`src/rtl/ring_step_scheduler.sv`:
```
// Sequencing controller for a one-hot ring counter: prescaled step enables,
// free-run / burst / single-step / pause / resync modes, slot index mirror.
module ring_step_scheduler #(
    parameter int PRESC_W = 24,
    parameter int NUM_POS = 5,
    parameter int BURST_W = 8
) (
    input  logic               clk,
    input  logic               rst_n,
    input  logic               start,
    input  logic               stop,
    input  logic               pause,
    input  logic               step,
    input  logic               burst_go,
    input  logic [BURST_W-1:0] burst_len,
    input  logic [PRESC_W-1:0] period,
    input  logic               resync,
    output logic               step_en,
    output logic               ring_rst_n,
    output logic [2:0]         pos,
    output logic               lap_done,
    output logic               burst_done,
    output logic               busy,
    output logic [1:0]         state
);

    typedef enum logic [1:0] {
        ST_IDLE  = 2'b00,
        ST_RUN   = 2'b01,
        ST_BURST = 2'b10,
        ST_PAUSE = 2'b11
    } state_t;

    // Terminal prescaler count; periods 0 and 1 both tick every clock.
    function automatic logic [PRESC_W-1:0] tick_limit(input logic [PRESC_W-1:0] per);
        if (per < PRESC_W'(2)) begin
            tick_limit = {PRESC_W{1'b0}};
        end else begin
            tick_limit = per - PRESC_W'(1);
        end
    endfunction

    function automatic logic [2:0] next_pos(input logic [2:0] p);
        if (p == 3'(NUM_POS - 1)) begin
            next_pos = 3'd0;
        end else begin
            next_pos = p + 3'd1;
        end
    endfunction

    state_t             state_r, state_s;
    logic [PRESC_W-1:0] cnt_r, cnt_s;
    logic [BURST_W-1:0] rem_r, rem_s;
    logic               saved_burst_r, saved_burst_s;
    logic               step_en_r, step_en_s;
    logic               ring_rst_n_r, ring_rst_n_s;
    logic [2:0]         pos_r, pos_s;
    logic               lap_done_r, lap_done_s;
    logic               burst_done_r, burst_done_s;
    logic               busy_r, busy_s;
    logic               run_s;
    logic               burst_mode_s;
    logic [PRESC_W-1:0] limit_s;

    // Command decode, prescaler and burst accounting for the next edge.
    always_comb begin
        state_s       = state_r;
        cnt_s         = cnt_r;
        rem_s         = rem_r;
        saved_burst_s = saved_burst_r;
        step_en_s     = 1'b0;
        ring_rst_n_s  = 1'b1;
        burst_done_s  = 1'b0;
        run_s         = 1'b0;
        burst_mode_s  = 1'b0;
        limit_s       = tick_limit(period);
        pos_s         = step_en_r ? next_pos(pos_r) : pos_r;

        if (resync) begin
            ring_rst_n_s = 1'b0;
            pos_s        = 3'd0;
            cnt_s        = {PRESC_W{1'b0}};
        end else if (stop) begin
            state_s = ST_IDLE;
            cnt_s   = {PRESC_W{1'b0}};
            rem_s   = {BURST_W{1'b0}};
        end else if (pause) begin
            case (state_r)
                ST_RUN: begin
                    state_s       = ST_PAUSE;
                    saved_burst_s = 1'b0;
                end
                ST_BURST: begin
                    state_s       = ST_PAUSE;
                    saved_burst_s = 1'b1;
                end
                default: begin
                end
            endcase
        end else begin
            case (state_r)
                ST_IDLE: begin
                    if (burst_go && (burst_len != {BURST_W{1'b0}})) begin
                        state_s = ST_BURST;
                        rem_s   = burst_len;
                        cnt_s   = {PRESC_W{1'b0}};
                    end else if (start) begin
                        state_s = ST_RUN;
                        cnt_s   = {PRESC_W{1'b0}};
                    end else if (step) begin
                        step_en_s = 1'b1;
                    end else begin
                    end
                end
                ST_RUN: begin
                    run_s = 1'b1;
                end
                ST_BURST: begin
                    run_s        = 1'b1;
                    burst_mode_s = 1'b1;
                end
                ST_PAUSE: begin
                    // Resume edge already counts: the frozen cnt advances on this edge.
                    if (start) begin
                        state_s      = saved_burst_r ? ST_BURST : ST_RUN;
                        run_s        = 1'b1;
                        burst_mode_s = saved_burst_r;
                    end else if (step) begin
                        step_en_s = 1'b1;
                    end else begin
                    end
                end
                default: begin
                    state_s = ST_IDLE;
                end
            endcase
        end

        if (run_s) begin
            if (burst_mode_s && (rem_r == {BURST_W{1'b0}})) begin
                state_s      = ST_IDLE;
                cnt_s        = {PRESC_W{1'b0}};
                burst_done_s = 1'b1;
            end else if (cnt_r >= limit_s) begin
                cnt_s     = {PRESC_W{1'b0}};
                step_en_s = 1'b1;
                if (burst_mode_s) begin
                    rem_s = rem_r - BURST_W'(1);
                end else begin
                    rem_s = rem_r;
                end
            end else begin
                cnt_s = cnt_r + PRESC_W'(1);
            end
        end else begin
        end

        // pos_s is the slot the issued step will move away from.
        lap_done_s = step_en_s && (pos_s == 3'(NUM_POS - 1));
        busy_s     = (state_s == ST_RUN) || (state_s == ST_BURST);
    end

    // State and registered outputs.
    always_ff @(posedge clk or negedge rst_n) begin
        if (!rst_n) begin
            state_r       <= ST_IDLE;
            cnt_r         <= {PRESC_W{1'b0}};
            rem_r         <= {BURST_W{1'b0}};
            saved_burst_r <= 1'b0;
            step_en_r     <= 1'b0;
            ring_rst_n_r  <= 1'b0;
            pos_r         <= 3'd0;
            lap_done_r    <= 1'b0;
            burst_done_r  <= 1'b0;
            busy_r        <= 1'b0;
        end else begin
            state_r       <= state_s;
            cnt_r         <= cnt_s;
            rem_r         <= rem_s;
            saved_burst_r <= saved_burst_s;
            step_en_r     <= step_en_s;
            ring_rst_n_r  <= ring_rst_n_s;
            pos_r         <= pos_s;
            lap_done_r    <= lap_done_s;
            burst_done_r  <= burst_done_s;
            busy_r        <= busy_s;
        end
    end

    assign step_en    = step_en_r;
    assign ring_rst_n = ring_rst_n_r;
    assign pos        = pos_r;
    assign lap_done   = lap_done_r;
    assign burst_done = burst_done_r;
    assign busy       = busy_r;
    assign state      = state_r;

endmodule

```
`config.mk`:
```
export PLATFORM = ihp-sg13g2
export DESIGN_NAME = ring_step_scheduler
export DESIGN_NICKNAME = d
export VERILOG_FILES = /design/src/rtl/ring_step_scheduler.sv
export SDC_FILE = /design/constraint.sdc
export NUM_CORES = 1
export LEC_CHECK = 0
export BUFFER_PORTS_ARGS = -buffer_cell sg13g2_buf_2
export CAP_MARGIN = 25
export CORE_ASPECT_RATIO = 0.75
export CORE_MARGIN = 35
export CORE_UTILIZATION = 60
export DETAILED_ROUTE_END_ITERATION = 7
export GPL_TIMING_DRIVEN = 0
export MAX_ROUTING_LAYER = Metal4
export PLACE_DENSITY = 0.83
export SETUP_SLACK_MARGIN = 0.1
export SLEW_MARGIN = 20
export SYNTH_ARGS = -nofsm -noshare
export SYNTH_HDL_FRONTEND = slang
export SYNTH_SLANG_ARGS = --single-unit
```
`constraint.sdc`:
```
create_clock -name clk -period 3.3 [get_ports clk]
set_clock_uncertainty 0.05 [all_clocks]
set_input_delay 0.33 -clock clk [delete_from_list [all_inputs] [get_ports clk]]
set_output_delay 0.33 -clock clk [all_outputs]
set_load 0.005 [all_outputs]
```
==> impl_metrics.ini, run 1 <==
[timing]
tightest_slew_ns = 0.351
fin_crit_sh = 0.896
drv_fanout = 0
layout_min_cycle_time_ns = 2.96
fin_setup_tns_ns = 0
fmax_mhz = 338
hold_viol_final = 0
slew_violations = 0
finalSetupViolCount = 0
maxSlewHeadroom = 0.860
rsz0062_at_grt = false

[route]
dr.pass1.iters = 5
drt-initial-drc-count = 263
vias = 3965
ant_nets = 0
viasPerCell = 6.60
drc = 0
wirelength_um = 15400
routedWlPerCell_um = 25.7

[worst_hold_path]
worst_hold_path_type = input pin to flop
min_path_cells = 2

[clocking]
holdBufCountCts = 0
root_buffer = buf_4
postCtsSetupRepairBufs = 0
clock_latency_ns = 0.24
ctsLongestPathBuffers = 2
cts.sinks = 43
h-tree-depth = 3
numCtsBuffers = 9
cts_tree = done
cts.clk_slew.worst_paths_ns = 0.05
cts_resized = 0

[logic_synthesis]
yosysWarnings = 1
synth_seq_cells = 43
synth_fp_nets = 574
netlist-cell-type-count = 36
synth_area_um2 = 7060
syn-instance-count = 534
avgSynthCellArea_um2 = 13.2
ys_seq_area_frac = 0.298

[flow_run]
drv_cap = 0

[setup_path]
reg2reg_slack_ns = 0.63
path_class = input pin to flop
cp.required_ns = 3.36
critPathCaptureType = flop
path_max_fanout = 8
rr_worst_depth = 14
cp.arrival_ns = 3.02
critPathLaunchType = input pin

[global_routing]
antenna_found_initial = 0
overflow = 0
grt_max_degree = 9
grt_first_pass_wirelength_um = 24000
grt_pass1_vias = 3886
grtUsageTotal = 0.0866

[finish]
stdcell_count = 601
multi_input_area_um2 = 4160
diodes = 0
layout_commonest_cell = nor2_1
seq_area_um2 = 2110
final_cell_area_um2 = 7670
num-fill-cells = 582
drive_gt1_frac = 0.148
syn_to_final_growth_pct = 8.61
nets = 638
final_cell_mix = nor2_1 (52), o21ai_1 (51), buf_2 (49), inv_1 (49), dfrbpq_1 (43)

[place]
routabilityCongestion = 0.611
place_area_um2 = 7510
dp.final_hpwl_um = 12300
port_buffers = 36
place_inst = 587

[floorplan]
io_pins = 50
die_y_um = 164
dieArea_um2 = 32000
tap_cells = 0
die_w_um = 195
start_util = 0.623
core_area_um2 = 11300
core.rowCount = 24

[power]
ir_drop_uv = 2920
finalPower_w = 0.00117
leakagePower_nw = 264
p_per_area_nw_per_um2 = 152

[outcome]
status = finished clean
## final timing paths
path / start / endpoint
worst max-delay path: period[16] / cnt_r[7]$_DFFE_PN0P_
worst min-delay path: resync / pos[2]$_DFF_PN0_
worst max register to register: state[1]$_DFF_PN0_ / cnt_r[23]$_DFFE_PN0P_
worst min register to register: rem_r[6]$_DFFE_PN0P_ / rem_r[6]$_DFFE_PN0P_
max in group asynchronous: rst_n / lap_done$_DFF_PN0_
min in group asynchronous: rst_n / cnt_r[21]$_DFFE_PN0P_
## power breakdown
part	internal [W]	switching (W)
Clock	0.000105	0.000130
Sequential	0.000724	0.00000942
Combinational	0.0000890	0.000107
## per-stage QoR
step | hold slack, ns | worst slack (ns) | util
finish | 0.231 | 0.343 | 0.677
global route | 0.234 | 0.171 | 0.677
CTS | 0.221 | 0.404 | 0.677
detailed placement | 0.268 | 0.174 | 0.663
global placement | 0.258 | 0.626 | 0.652
floorplan | 0.239 | 0.969 | -
## routing by layer
metal   vias to the layer above  wire length (µm)  track usage
Metal1                     2005                 -            -
Metal4                        0               813     0.000413
Metal3                      170              6790        0.100
Metal2                     1790              7830        0.155
Metal5                        -                 0            -
## flip-flops by register name, indices dropped and copies added, names as in the netlist
| signal | flops |
|---|---|
| lap_done | 1 |
| step_en | 1 |
| burst_done | 1 |
| cnt_r | 24 |
| busy | 1 |
| saved_burst_r | 1 |
| rem_r | 8 |
| ring_rst_n | 1 |
| state | 2 |
| pos | 3 |
## worst max-delay path, cell delays in order
cell      delay [ns]
buf_2           0.06
buf_1           0.13
nor4_2          0.22
and4_1          0.21
buf_2           0.10
and2_1          0.09
buf_2           0.09
buf_2           0.10
buf_1           0.19
a21oi_1         0.07
a221oi_1        0.17
o21ai_1         0.10
a21o_1          0.15
a221oi_1        0.18
buf_4           0.18
and2_1          0.10
buf_4           0.11
nor2_2          0.06
buf_8           0.08
buf_1           0.18
nor2_1          0.10
## final cells by class
| cell class | count | area share |
|---|---|---|
| Timing Repair Buffer | 53 | 0.0587 |
| Clock buffer | 9 | 0.0170 |
| Buffer | 49 | 0.0715 |
| Clock inverter | 5 | 0.00355 |
| Sequential cell | 43 | 0.275 |
| Multi-Input combinational cell | 398 | 0.543 |
| Inverter | 44 | 0.0312 |
## cells by family after synthesis
logic type | share of synthesized area
AND/OR/NAND/NOR | 0.303
AO/OA/AOI/OAI | 0.194
buffers and inverters | 0.112
flip-flops | 0.298
XOR/XNOR | 0.0823
multiplexers | 0.0105
## synth_stat cells
library cell	n	area share
buf_4	9	0.019
nor4_2	8	0.025
buf_8	4	0.013
nand4_1	11	0.017
nand3b_1	8	0.014
inv_1	44	0.034
mux2_1	3	0.0077
nor2_1	52	0.053
mux2_2	1	0.0028
nor3_2	2	0.0046
and4_1	7	0.014
or2_1	6	0.0077
or4_1	4	0.0082
buf_16	1	0.0064
nor4_1	9	0.014
dfrbpq_1	43	0.30
a21o_1	16	0.029
a22oi_1	24	0.037
nor2b_1	6	0.0077
a221oi_1	12	0.025
a21oi_2	1	0.0021
nor3_1	15	0.019
nand2b_1	15	0.019
or2_2	1	0.0015
nand2_1	29	0.030
o21ai_1	51	0.066
buf_2	13	0.017
or3_1	3	0.0054
nor2_2	4	0.0062
and3_1	3	0.0054
a21oi_1	28	0.036
buf_1	22	0.023
and2_1	17	0.022
nand3_1	22	0.028
xor2_1	10	0.021
xnor2_1	30	0.062
(Power assumes the default switching activity.)
==> run 2, diff against run 1 <==
--- a/config.mk
+++ b/config.mk
@@ -5,15 +5,16 @@
 export SDC_FILE = /design/constraint.sdc
 export NUM_CORES = 1
 export LEC_CHECK = 0
+export ABC_AREA = 1
 export BUFFER_PORTS_ARGS = -buffer_cell sg13g2_buf_2
 export CAP_MARGIN = 25
 export CORE_ASPECT_RATIO = 0.75
 export CORE_MARGIN = 35
-export CORE_UTILIZATION = 60
+export CORE_UTILIZATION = 30
 export DETAILED_ROUTE_END_ITERATION = 7
 export GPL_TIMING_DRIVEN = 0
 export MAX_ROUTING_LAYER = Metal4
-export PLACE_DENSITY = 0.83
+export PLACE_DENSITY = 0.47
 export SETUP_SLACK_MARGIN = 0.1
 export SLEW_MARGIN = 20
 export SYNTH_ARGS = -nofsm -noshare
==> run 2 against run 1 <==
Effect of this change:
- highest routed layer unchanged
- via count decreased by 14%
- global-route usage decreased by 2.8 points
- final cell count increased by 2.5%
- combinational power decreased by 11%
- wire length decreased by 4.2%
- critical endpoint unchanged
- flip-flop and latch count unchanged
==> impl_metrics.ini, run 2 <==
[floorplan]
core.rowCount = 32
tap_cells = 0
core_area_um2 = 20300
io_pins = 50
start_util = 0.314
dieArea_um2 = 46800
die_w_um = 239
die_y_um = 196

[route]
ant_nets = 0
drc = 0
routedWlPerCell_um = 24.0
dr.pass1.iters = 4
wirelength_um = 14800
vias = 3413
drt-initial-drc-count = 126
viasPerCell = 5.54

[timing]
rsz0062_at_grt = false
hold_viol_final = 0
maxSlewHeadroom = 0.845
fin_setup_tns_ns = 0
drv_fanout = 0
slew_violations = 0
finalSetupViolCount = 0
hold_slack_ns = 0.248
fmax_mhz = 342
fin_crit_sh = 0.887
layout_min_cycle_time_ns = 2.93
tightest_slew_ns = 0.389

[setup_path]
crit_buf_inv = 4
cp.arrival_ns = 2.92
path_class = input pin to flop
crit_family = simple AND/OR/NAND/NOR gates
critPathCaptureType = flop
cpPeakStageDelay_ns = 0.29
cp_slowest_cell = nand4_1
crit_cells = 21
r2r-start = rem_r[0]$_DFFE_PN0P_
critPathLaunchType = input pin
worstPathCellList = buf_2 -> nor2_2 -> nand2_2 -> nor2_2 -> nand3_1 -> nor2b_2 -> nand2_2 -> nor2_2 -> nand4_1 -> nor2_2 -> xnor2_1 -> nand2_2 -> o21ai_1 -> nor2_1 -> a21oi_2 -> nand2_2 -> inv_4 -> a21oi_2 -> buf_8 -> buf_1 -> nor3_2
rr_endpoint = cnt_r[15]$_DFFE_PN0P_
path_max_fanout = 8
cp.required_ns = 3.29
reg2reg_slack_ns = 0.79
rr_worst_depth = 19

[power]
p_per_area_nw_per_um2 = 179
ir_drop_uv = 2140
leakagePower_nw = 842

[logic_synthesis]
yosys.area.top_type_share = 0.330
synth_seq_cells = 43
synth_common_cells = nand2_1 (123), nor2_1 (96), inv_1 (68), dfrbpq_1 (43), nand3_1 (30)
syn-instance-count = 538
synth_area_leaders = dfrbpq_1 (33%), nand2_1 (14%), nor2_1 (11%), inv_1 (5.8%), nor3_2 (5.6%)
synth_area_um2 = 6390
yosysWarnings = 1
ys_seq_area_frac = 0.330
avgSynthCellArea_um2 = 11.9
synth.largest_area_cell = dfrbpq_1
yosys.cell_count.top_type = nand2_1
synth_fp_nets = 578
netlist-cell-type-count = 33
synth_flop_cell = dfrbpq_1

[clocking]
numCtsBuffers = 9
h-tree-depth = 3
holdBufCountCts = 0
cts_tree = done
cts.clk_slew.worst_paths_ns = 0.03
cts_resized = 0
cts.sinks = 43
ctsLongestPathBuffers = 2
postCtsSetupRepairBufs = 0
root_buffer = buf_8
clock_latency_ns = 0.18

[finish]
layout_commonest_cell = nand2_1
nets = 653
syn_to_final_growth_pct = 12.4
largest_register_ffs = 24
drive_gt1_frac = 0.196
fin_util = 0.353
largest_register = cnt_r
stdcell_count = 616
final_cell_mix = nand2_1 (123), nor2_1 (96), inv_1 (73), buf_2 (50), dfrbpq_1 (43)
diodes = 0
num-fill-cells = 1384

[worst_hold_path]
holdCritStartpoint = saved_burst_r$_DFFE_PN0P_
worst_hold_path_type = flop to flop
whs_endpoint = saved_burst_r$_DFFE_PN0P_
min_path_cells = 2

[place]
place_inst = 602
dp.final_hpwl_um = 12200
port_buffers = 48
routabilityCongestion = 0.609

[global_routing]
overflow = 0
grt_first_pass_wirelength_um = 23200
grtUsageTotal = 0.0591
antenna_found_initial = 0
grt_pass1_vias = 3720
grt_max_degree = 9

[flow_run]
drv_cap = 0

[outcome]
status = finished clean
run 2: through the flow:
step / worst slack (ns) / total power, W / area, µm²
final: 0.372 / 0.00128 / 7180
after global routing: 0.100 / 0.00134 / 7180
after CTS: 0.347 / 0.00129 / 7180
after detailed placement: 0.162 / 0.000936 / 6940
after global placement: 0.401 / 0.000927 / 6820
after floorplan: 1.00 / 0.000863 / 6390
run 2: worst max-delay path by stage:
stage / startpoint / to / slack, ns
finish: period[1] / cnt_r[7]$_DFFE_PN0P_ / 0.37
detailed placement: period[1] / cnt_r[1]$_DFFE_PN0P_ / 0.16
floorplan: period[1] / cnt_r[11]$_DFFE_PN0P_ / 1.00
global route: period[1] / cnt_r[7]$_DFFE_PN0P_ / 0.10
CTS: period[1] / cnt_r[7]$_DFFE_PN0P_ / 0.35
global placement: period[1] / cnt_r[3]$_DFFE_PN0P_ / 0.40
run 2: worst reg2reg max path, stage by stage, from the launching register on:
cell and delay (ns):
dfrbpq_1 0.22, nor2_1 0.16, nand2_1 0.13, nor2_1 0.12
inv_1 0.05, nor2_1 0.09, inv_1 0.05, nor2_1 0.12
inv_1 0.05, nor2_1 0.10, inv_1 0.05, nor4_1 0.14
inv_1 0.11, nand2_1 0.08, inv_2 0.05, buf_1 0.17
a21oi_2 0.21, buf_8 0.13, buf_1 0.23, nor3_2 0.07
run 2: metal layers:
layer | track usage | wire length (µm)
Metal2 | 0.0961 | 7650
Metal3 | 0.0765 | 7020
Metal4 | 0 | 118
Metal5 | - | 0
run 2: kinds of logic after synthesis:
kind of cell    synth area share
simple gates               0.463
xor+xnor                  0.0477
compound gates            0.0755
buf+inv                   0.0841
flops                      0.330
run 2: area by class of cell:
type                    instances  area, µm²  area share
multi-input cells             412       3740       0.522
flip-flops and latches         43       2110       0.293
repair buffers                 64        552      0.0768
inverters                      75        435      0.0607
clock buffers                   9        212      0.0296
plain buffers                   8        102      0.0142
clock inverters                 5       27.2     0.00379
run 2: where the power goes:
group | internal [W] | switching, W
Clock | 0.000205 | 0.000149
Combinational | 0.0000679 | 0.000107
Sequential | 0.000740 | 0.0000121
Total | 0.00101 | 0.000268
